File: src/rtl/codec_i2c_responder_if.sv
// codec_i2c_responder_if: open-drain I2C bus; sda is the wired-AND of initiator and responder drives.
interface codec_i2c_responder_if;
    logic scl;
    logic sda_m;
    logic sda_oe;
    logic sda;
    assign sda = sda_m & ~sda_oe;
    modport master (output scl, output sda_m, input sda);
    modport slave  (input scl, input sda, output sda_oe);
endinterface

File: src/rtl/codec_i2c_responder.sv
// codec_i2c_responder: write-only I2C codec target storing 3-byte register writes in a 9-bit register file.
module codec_i2c_responder #(
    parameter logic [7:0] DEVICE_ADDR = 8'h34,
    parameter int         NUM_REGS    = 16
) (
    input  logic                        inClock,
    input  logic                        reset,
    codec_i2c_responder_if.slave        bus,
    output logic [6:0]                  regAddr,
    output logic [8:0]                  regData,
    output logic                        regWrite,
    output logic                        busy,
    output logic [3:0]                  writeCount,
    input  logic [3:0]                  rdAddr,
    output logic [8:0]                  rdData
);
    localparam int         AW    = $clog2(NUM_REGS);
    localparam logic [7:0] NREGS = 8'(NUM_REGS);

    typedef enum logic [2:0] {
        S_IDLE, S_DEV, S_ACKD, S_B1, S_ACK1, S_B2, S_ACK2, S_IGN
    } state_t;

    logic [1:0] r_scl_s, r_sda_s;
    logic       r_scl_h, r_sda_h;
    logic       r_rise, r_fall, r_start, r_stop, r_bit;
    state_t     r_state, w_state;
    logic [3:0] r_cnt, w_cnt;
    logic [7:0] r_sh, w_sh;
    logic [6:0] r_addr, w_addr;
    logic       r_d8, w_d8;
    logic       w_commit, w_full, w_dev_ok;
    logic [8:0] r_file [NUM_REGS];
    logic [6:0] r_reg_addr;
    logic [8:0] r_reg_data, r_rd;
    logic       r_write, r_busy;
    logic [3:0] r_wcnt;

    assign w_full   = r_cnt == 4'd8;
    assign w_dev_ok = r_sh[7:1] == DEVICE_ADDR[7:1] && !r_sh[0];

    // ACK pull-down is gated by reset so it releases without waiting for a clock
    assign bus.sda_oe = reset && r_state inside {S_ACKD, S_ACK1, S_ACK2};

    assign regAddr    = r_reg_addr;
    assign regData    = r_reg_data;
    assign regWrite   = r_write;
    assign busy       = r_busy;
    assign writeCount = r_wcnt;
    assign rdData     = r_rd;

    // synchronizers idle high so reset release on a quiet bus sees no edge
    always_ff @(posedge inClock or negedge reset) begin
        if (!reset) begin
            r_scl_s <= 2'b11;
            r_sda_s <= 2'b11;
            r_scl_h <= 1'b1;
            r_sda_h <= 1'b1;
            r_rise  <= 1'b0;
            r_fall  <= 1'b0;
            r_start <= 1'b0;
            r_stop  <= 1'b0;
            r_bit   <= 1'b1;
        end else begin
            r_scl_s <= {r_scl_s[0], bus.scl};
            r_sda_s <= {r_sda_s[0], bus.sda};
            r_scl_h <= r_scl_s[1];
            r_sda_h <= r_sda_s[1];
            r_rise  <= r_scl_s[1] & ~r_scl_h;
            r_fall  <= ~r_scl_s[1] & r_scl_h;
            r_start <= r_scl_s[1] & r_scl_h & r_sda_h & ~r_sda_s[1];
            r_stop  <= r_scl_s[1] & r_scl_h & ~r_sda_h & r_sda_s[1];
            r_bit   <= r_sda_s[1];
        end
    end

    always_ff @(posedge inClock or negedge reset) begin
        if (!reset) begin
            r_state <= S_IDLE;
            r_cnt   <= '0;
            r_sh    <= '0;
            r_addr  <= '0;
            r_d8    <= 1'b0;
        end else begin
            r_state <= w_state;
            r_cnt   <= w_cnt;
            r_sh    <= w_sh;
            r_addr  <= w_addr;
            r_d8    <= w_d8;
        end
    end

    // STOP outranks START, which outranks any bit or ACK activity
    always_comb begin
        w_state  = r_state;
        w_cnt    = r_cnt;
        w_sh     = r_sh;
        w_addr   = r_addr;
        w_d8     = r_d8;
        w_commit = 1'b0;
        if (r_stop) begin
            w_state = S_IDLE;
        end else if (r_start) begin
            w_state = S_DEV;
            w_cnt   = '0;
        end else if (r_state inside {S_DEV, S_B1, S_B2}) begin
            if (r_rise && !w_full) begin
                w_sh  = {r_sh[6:0], r_bit};
                w_cnt = r_cnt + 4'd1;
            end else if (r_fall && w_full) begin
                w_state = r_state == S_B2 ? S_ACK2 :
                          r_state == S_B1 ? S_ACK1 :
                          w_dev_ok        ? S_ACKD : S_IGN;
                w_addr  = r_state == S_B1 ? r_sh[7:1] : r_addr;
                w_d8    = r_state == S_B1 ? r_sh[0]   : r_d8;
            end
        end else if (r_fall && r_state inside {S_ACKD, S_ACK1, S_ACK2}) begin
            w_state  = r_state == S_ACKD ? S_B1 : r_state == S_ACK1 ? S_B2 : S_IGN;
            w_cnt    = '0;
            w_commit = r_state == S_ACK2 && {1'b0, r_addr} < NREGS;
        end
    end

    always_ff @(posedge inClock or negedge reset) begin
        if (!reset) begin
            for (int i = 0; i < NUM_REGS; i++) r_file[i] <= '0;
            r_reg_addr <= '0;
            r_reg_data <= '0;
            r_write    <= 1'b0;
            r_busy     <= 1'b0;
            r_wcnt     <= '0;
            r_rd       <= '0;
        end else begin
            if (w_commit) begin
                r_file[r_addr[AW-1:0]] <= {r_d8, r_sh};
                r_reg_addr             <= r_addr;
                r_reg_data             <= {r_d8, r_sh};
                r_wcnt                 <= r_wcnt + 4'd1;
            end
            r_write <= w_commit;
            r_busy  <= r_stop ? 1'b0 : r_start ? 1'b1 : r_busy;
            r_rd    <= r_file[rdAddr];
        end
    end
endmodule

File: src/flat_wrapper.sv
// flat-port wrapper written by rule: the top's interface ports become plain ports
module codec_i2c_responder_flat 
#(
    parameter logic [7:0] DEVICE_ADDR = 8'h34,
    parameter int         NUM_REGS    = 16
)
  (inClock, reset, regAddr, regData, regWrite, busy, writeCount, rdAddr, rdData, bus_scl, bus_sda_oe);
  codec_i2c_responder_if bus_i ();
  input  logic inClock;
  input  logic reset;
  output logic [6:0] regAddr;
  output logic [8:0] regData;
  output logic regWrite;
  output logic busy;
  output logic [3:0] writeCount;
  input  logic [3:0] rdAddr;
  output logic [8:0] rdData;
  input wire logic [$bits(bus_i.scl)-1:0] bus_scl;
  output wire logic [$bits(bus_i.sda_oe)-1:0] bus_sda_oe;
  assign bus_i.scl = bus_scl;
  assign bus_sda_oe = bus_i.sda_oe;
  codec_i2c_responder #(.DEVICE_ADDR(DEVICE_ADDR), .NUM_REGS(NUM_REGS)) u_core (.inClock(inClock), .reset(reset), .bus(bus_i), .regAddr(regAddr), .regData(regData), .regWrite(regWrite), .busy(busy), .writeCount(writeCount), .rdAddr(rdAddr), .rdData(rdData));
endmodule
File: config.mk
export PLATFORM = asap7
export DESIGN_NAME = codec_i2c_responder_flat
export DESIGN_NICKNAME = d
export VERILOG_FILES = /design/src/rtl/codec_i2c_responder_if.sv /design/src/rtl/codec_i2c_responder.sv /design/src/flat_wrapper.sv
export SDC_FILE = /design/constraint.sdc
export NUM_CORES = 1
export LEC_CHECK = 0
export ABC_AREA = 1
export BUFFER_PORTS_ARGS = -buffer_cell BUFx3_ASAP7_75t_R
export CORE_MARGIN = 1
export CORE_UTILIZATION = 30
export CORNER = TC
export DETAILED_ROUTE_END_ITERATION = 10
export GPL_TIMING_DRIVEN = 0
export PLACE_DENSITY = 0.51
export SYNTH_ARGS = -nofsm -noshare
export SYNTH_HDL_FRONTEND = slang
export SYNTH_SLANG_ARGS = --single-unit
File: constraint.sdc
# times in ps, capacitances in fF
create_clock -name inClock -period 790 [get_ports inClock]
set_input_delay 39.5 -clock inClock [delete_from_list [all_inputs] [get_ports inClock]]
set_output_delay 39.5 -clock inClock [all_outputs]
set_load 0.5 [all_outputs]
==> impl_metrics.tcl, run 1 <==
set metrics [dict create \
    dp_cells 1714 \
    finish.utilization_pct 34.6 \
    crit_path_cell_trace "AND2x2 > NAND2x1 > NOR2x1 > NAND3x1 > NOR2x2 > BUFx3 > NAND3x1 > NAND2x2" \
    grt_max_degree 65 \
    reg2reg_depth 8 \
    finalSetupViolCount 0 \
    final_common_cell "AO21x1" \
    ys.flop_type "DFFASRHQNx1" \
    min_period_ps 370 \
    io_buffers 34 \
    cp_common_cell "NAND3x1" \
    power_frac_comb_pct 29.9 \
    cpPeakStageDelay_ps 82 \
    die_w_um 26.8 \
    whs_endpoint "u_core.rdData[2]" \
    dpl.hpwl_mm 3.43 \
    layout-drive-gt1-share_pct 21.0 \
    ioPinCount 39 \
    postSynthAreaPerCell_um2 0.144 \
    finClkSkew_ps 6.25 \
    antenna_cells 0 \
    critPathLaunch "u_core.r_stop" \
    syn_inst 1288 \
    cap_violations 0 \
    vias 12500 \
    viasPerCell 7.18 \
    async_flop_share_pct 100 \
    reg2reg_slack_ps 420 \
    yosys_warnings 5 \
    status "finished, final reports clean" \
    area_delta_synth_final_pct 13.9 \
    start_util_pct 30.4 \
    cts.clk_slew.worst_paths_ps 16 \
    hold_start "rdAddr[3]" \
    cts_tree "built" \
    clock_path_buffers 3 \
    ys_ff_latch 208 \
    p_int_mw 0.432 \
    cp_slowest_cell "DFFASRHQNx1" \
    post-route-drc-count 0 \
    post-route-period-util_pct 46.8 \
    switchingPower_mw 0.281 \
    hold_class "primary input to flop" \
    mostFrequentLayoutCells "212 x AO21x1, 208 x DFFASRHQNx1, 208 x TIEHIx1, 175 x INVx1, 116 x OAI21x1" \
    ant_nets 0 \
    timing.rr.end "u_core.r_file[53]" \
    clk_latency_ps 86 \
    holdPathStages 3 \
    clock_sinks 208 \
    syn_area_um2 185 \
    overflow 0 \
    leakagePower_nw 153 \
    setup_tns_ps 0 \
    worstMarginPinSlew_ps 184 \
    floorplan.core_area_um2 609 \
    cts_buffers 15 \
    hold_viol 0 \
    ys_seq_area_share_pct 42.6 \
    worstSetupPathDepth 8 \
    criticalPathCategory "flop to flop" \
    die_h_um 26.8 \
    timing.fmax_mhz 2710 \
    nets 1563 \
    first_global_vias 11100 \
    wl_mm 4.86 \
    grt_pass1_wl_mm 7.11 \
    worstPathRequired_ps 865 \
    worst_setup_path_start_kind "flop" \
    critPathBufInv 1 \
    place_congestion 0.581 \
    p_sw_share_pct 39.4 \
    htree_levels 1 \
    vdd_drop_max_mv 1.40 \
    p_clk_share_pct 39.2 \
    fill_cells 2966 \
    grt_use_total_pct 8.03 \
    reg2reg_from "u_core.r_stop" \
    arrival_ps 445 \
    final_max_slew_viol_count 0 \
    cp_max_fo 10 \
    path_delay_family "simple AND/OR/NAND/NOR gates" \
    dr.pass1.iters 4 \
    power_density_nw_per_um2 3390 \
    root_buffer "BUFx8" \
    layout.cells.non_filler 1747 \
    synth_cell_type_count 31 \
    die-area_um2 720 \
    wl_per_cell_um 2.78 \
    p_seq_share_pct 30.8 \
    drt_iter0_drc 345 \
    slew_headroom_pct 42.5 \
    rows 91 \
    end_kind "flop" \
    grt_setup_unrepaired "no" \
    ctsResizeCount 0 \
]
## cell type report
type	count	area, um2	share of cell area (%)
plain buffers	106	9.11	4.33
repair buffers	44	4.86	2.31
well taps	182	5.31	2.52
inverters	179	7.93	3.77
tie cells	209	9.14	4.34
clock inverters	3	0.569	0.270
multi-input cells	793	89.0	42.2
clock buffers	23	5.86	2.78
flip-flops and latches	208	78.8	37.4
## worst max path at each step
stage,end,slack (ps)
finish,u_core.r_file[53],420
global route,u_core.r_file[44],405
CTS,u_core.r_file[53],419
detailed placement,u_core.r_file[71],426
global placement,bus_sda_oe,291
floorplan,u_core.r_file[13],475
## stage by stage
step / total power [mW] / cell area (um2) / setup WS [ps] / hold slack (ps)
2_1_floorplan: 0.381 / 194 / 475 / 12.8
3_3_place_gp: 0.436 / 202 / 291 / 43.6
3_5_place_dp: 0.438 / 204 / 426 / 43.7
4_1_cts: 0.719 / 211 / 419 / 0.125
5_1_grt: 0.738 / 211 / 405 / 2.29
6_report: 0.713 / 211 / 420 / 2.62
## registers in the layout, summed over array words and instances, names as in the netlist, 3 cells and up
register,cells
u_core.r_sh,8
u_core.r_file,144
u_core.r_cnt,4
u_core.regAddr,7
u_core.rdData,9
u_core.r_state,3
u_core.regData,9
u_core.writeCount,4
u_core.r_addr,7
## worst min-delay path, delay by kind of cell
family / cells / cell delay (ps)
AOI/OAI and AO/OA: 2 / 35
buffers and inverters: 1 / 26
## what timing repair did
action / in CTS / in global routing
setup buffers: 0 / 0
setup endpoints to repair: 0 / 0
endpoints found under the hold margin: 40 / 0
hold buffers: 7 / 0
## cells in the mapped netlist, types with 2 or more instances
cell type / number / share of area (%)
AO21x1: 212 / 10
DFFASRHQNx1: 208 / 43
INVx1: 175 / 4.1
OAI21x1: 116 / 7.3
NAND3x1: 109 / 9.5
NAND2x2: 92 / 7.3
BUFx2: 74 / 2.9
NAND2x1: 74 / 3.5
NOR2x1: 56 / 2.6
OR4x1: 36 / 2.0
AND3x1: 25 / 1.2
OA21x2: 22 / 1.2
AND2x2: 21 / 0.99
BUFx6f: 10 / 0.79
OAI22x1: 9 / 0.71
BUFx3: 8 / 0.38
BUFx5: 8 / 0.50
BUFx4: 5 / 0.28
NOR2x2: 5 / 0.39
NAND3x2: 4 / 0.63
XOR2x2: 4 / 0.35
AOI21x1: 3 / 0.19
AND4x1: 2 / 0.11
INVx2: 2 / 0.063
OR3x1: 2 / 0.095
## kinds of logic after synthesis
| logic type | count (synthesis) | share of synthesized area (%) |
|---|---|---|
| flip-flops | 208 | 42.6 |
| XOR/XNOR | 4 | 0.347 |
| AO/OA/AOI/OAI | 363 | 19.5 |
| buffers and inverters | 285 | 9.21 |
| other | 2 | 0.0473 |
| AND/OR/NAND/NOR | 426 | 28.2 |
## per-layer routing
metal / global-route usage [%] / wire (um)
M2: 20.1 / 2020
M3: 16.4 / 2430
M4: 1.42 / 342
M5: 0.981 / 74
M6: 0 / 0
M7: 0 / 0
## power groups by stage
stage / Combinational, mW / Sequential (mW) / Clock [mW]
CTS: 0.215 / 0.220 / 0.284
detailed placement: 0.213 / 0.225 / 0
global route: 0.224 / 0.221 / 0.293
global placement: 0.211 / 0.225 / 0
floorplan: 0.158 / 0.223 / 0
finish: 0.214 / 0.220 / 0.280
No activity file was read; power rests on OpenSTA's default activity.
==> inputs of run 2 (changes only) <==
--- a/config.mk
+++ b/config.mk
@@ -5,7 +5,7 @@
 export SDC_FILE = /design/constraint.sdc
 export NUM_CORES = 1
 export LEC_CHECK = 0
-export ABC_AREA = 1
+export ABC_AREA = 0
 export BUFFER_PORTS_ARGS = -buffer_cell BUFx3_ASAP7_75t_R
 export CORE_MARGIN = 1
 export CORE_UTILIZATION = 30
==> constraint.sdc (replaced) <==
# times in ps, capacitances in fF
create_clock -name inClock -period 340 [get_ports inClock]
set_input_delay 17 -clock inClock [delete_from_list [all_inputs] [get_ports inClock]]
set_output_delay 17 -clock inClock [all_outputs]
set_load 0.5 [all_outputs]
==> impl_metrics.tcl, run 2 <==
set metrics [dict create \
    max_flop_register "u_core.r_file" \
    antenna_cells 0 \
    min_period_ps 327 \
    grt_pass1_wl_mm 5.41 \
    wl_m4_um 224 \
    synth_compound_area_share_pct 18.8 \
    overflow 0 \
    criticalPathCategory "flop to flop" \
    m3WireLength_mm 1.75 \
    yosysMostFrequentCell "NAND2x1" \
    htree_levels 1 \
    hold_viol 0 \
    cts_tree "built" \
    yosys.area_share.simple_pct 20.6 \
    layout-drive-gt1-share_pct 32.8 \
    clock_path_buffers 3 \
    yosys-top-cells-area "DFFASRHQNx1 50%, NAND2x1 12%, OA21x2 9.2%, OA211x2 5.5%, INVx1 3.6%" \
    hold_class "primary input to asynchronous set/reset pin" \
    drt_iter0_drc 207 \
    dr.pass1.iters 4 \
    synth_cell_type_count 31 \
    grt_setup_unrepaired "no" \
    wl_m2_mm 1.57 \
    worstPathRequired_ps 402 \
    fill_cells 2486 \
    postSynthAreaPerCell_um2 0.148 \
    die_h_um 25.0 \
    post-route-drc-count 0 \
    yosys_warnings 5 \
    final_max_slew_viol_count 0 \
    die-area_um2 626 \
    grt_use_total_pct 6.94 \
    syn_area_um2 159 \
    finish.instance_area_um2 184 \
    arrival_ps 389 \
    nets 1354 \
    setup_tns_ps 0 \
    yosysTopAreaCell "DFFASRHQNx1" \
    reg2reg_from "u_core.r_state[0]" \
    mostFrequentLayoutCells "215 x NAND2x1, 208 x DFFASRHQNx1, 208 x TIEHIx1, 143 x OA21x2, 132 x INVx1" \
    io_buffers 36 \
    first_global_vias 9459 \
    cts.clk_slew.worst_paths_ps 17 \
    final_common_cell "NAND2x1" \
    wl_per_cell_um 2.36 \
    seq_area_um2 78.8 \
    holdWs_ps 10.9 \
    timing.fmax_mhz 3060 \
    clock_sinks 208 \
    viasPerCell 6.92 \
    placed_area_um2 177 \
    cts_buffers 15 \
    root_buffer "BUFx8" \
    start_util_pct 30.5 \
    ys_ff_latch 208 \
    end_kind "flop" \
    leakagePower_nw 152 \
    synth_comb_area_leader "simple AND/OR/NAND/NOR gates" \
    place_congestion 0.587 \
    die_w_um 25.0 \
    critPathLaunch "u_core.r_state[0]" \
    top_layer "M5" \
    finalSetupViolCount 0 \
    cap_violations 0 \
    worstMarginPinSlew_ps 121 \
    power_density_nw_per_um2 7320 \
    ant_nets 0 \
    multi_input_area_um2 63.4 \
    synth_common_cells "215 x NAND2x1, 208 x DFFASRHQNx1, 143 x OA21x2" \
    worst_setup_path_start_kind "flop" \
    status "finished, final reports clean" \
    rows 84 \
    cp_max_fo 10 \
    syn_inst 1072 \
    wl_mm 3.60 \
    vias 10500 \
    dpl.hpwl_mm 2.52 \
    yosys.area_share.adder_pct 0 \
    ys_seq_area_share_pct 49.6 \
    async_flop_share_pct 100 \
    synth_xor_area_share_pct 0.504 \
    largest_register_ffs 144 \
    ioPinCount 39 \
    floorplan.core_area_um2 521 \
    synth_top_area_share_pct 49.6 \
    slew_headroom_pct 62.0 \
    post-route-period-util_pct 96.1 \
    vdd_drop_max_mv 3.09 \
    clk_latency_ps 86 \
    grt_max_degree 78 \
    ctsResizeCount 0 \
    reg2reg_depth 8 \
    finClkSkew_ps 9.24 \
    ys.flop_type "DFFASRHQNx1" \
    area_delta_synth_final_pct 15.7 \
]
-- run 2: cell types whose count changed in the layout (fill, tap and decap cells not counted), sizes merged, moves of 45 or more --
cell / change
OA21: +121
NAND2: +49
INV: -45
NAND3: -113
OAI21: -112
AO21: -210
OA211: +74
NOR2: -55
-- run 2: area by class of cell --
class	count	area share (%)
inverters	134	3.23
clock buffers	21	2.80
tie cells	209	4.97
plain buffers	86	5.81
flip-flops and latches	208	42.9
repair buffers	51	2.98
well taps	168	2.66
multi-input cells	642	34.5
clock inverters	2	0.198
-- run 2: metal layers --
metal | vias up | global-route usage, %
M7 | - | 0
M6 | 0 | 0
M5 | 0 | 0.931
M4 | 34 | 1.38
M3 | 439 | 14.0
M2 | 6191 | 17.4
M1 | 3859 | -
-- run 2: final timing paths --
path	endpoint	slack [ps]
max	u_core.r_file[114]	13
min	u_core.writeCount[0]	11
max reg2reg	u_core.r_file[114]	13
min reg2reg	u_core.r_scl_s[1]	46
max in group asynchronous	u_core.r_file[67]	170
min in group inClock	u_core.r_scl_s[0]	16
-- run 2: where the power goes --
part / switching, mW / leakage (nW) / internal [mW]
combinational: 0.191 / 113 / 0.0828
clock: 0.272 / 8.38 / 0.320
sequential: 0.0235 / 30.3 / 0.457
-- run 2: logic make-up (layout without fill, tap and decap cells) --
family,Yosys count,after routing
flip-flops,208,208
XOR/XNOR,5,5
AO/OA/AOI/OAI,271,271
AND/OR/NAND/NOR,366,366
buffers and inverters,220,294
other,2,209
-- run 2: per-stage QoR --
step / setup slack (ps) / std cells / utilization (%) / power [mW]
after global routing: 1.87 / 1521 / 35.3 / 1.40
final: 13.3 / 1521 / 35.3 / 1.35
after global placement: -109 / 1483 / 33.8 / 0.761
after floorplan: 31.8 / 1279 / - / 0.675
after CTS: 15.1 / 1520 / 35.3 / 1.36
after detailed placement: 3.49 / 1486 / 34.1 / 0.764
-- run 2: repair_timing --
action                                  in CTS  in global routing
hold endpoints to repair                   153                  0
hold buffers                                10                  0
gates cloned                                 0                  0
endpoints found under the setup margin      48                  5
setup buffers                                1                  1
-- run 2: worst max-delay path: stages (launching register included) --
cell and delay [ps]:
DFFASRHQNx1 72, INVx4 18, OR5x1 49, BUFx3 30, OR4x1 43, BUFx6f 24
BUFx12f 23, NAND2x1 11, OA21x2 23
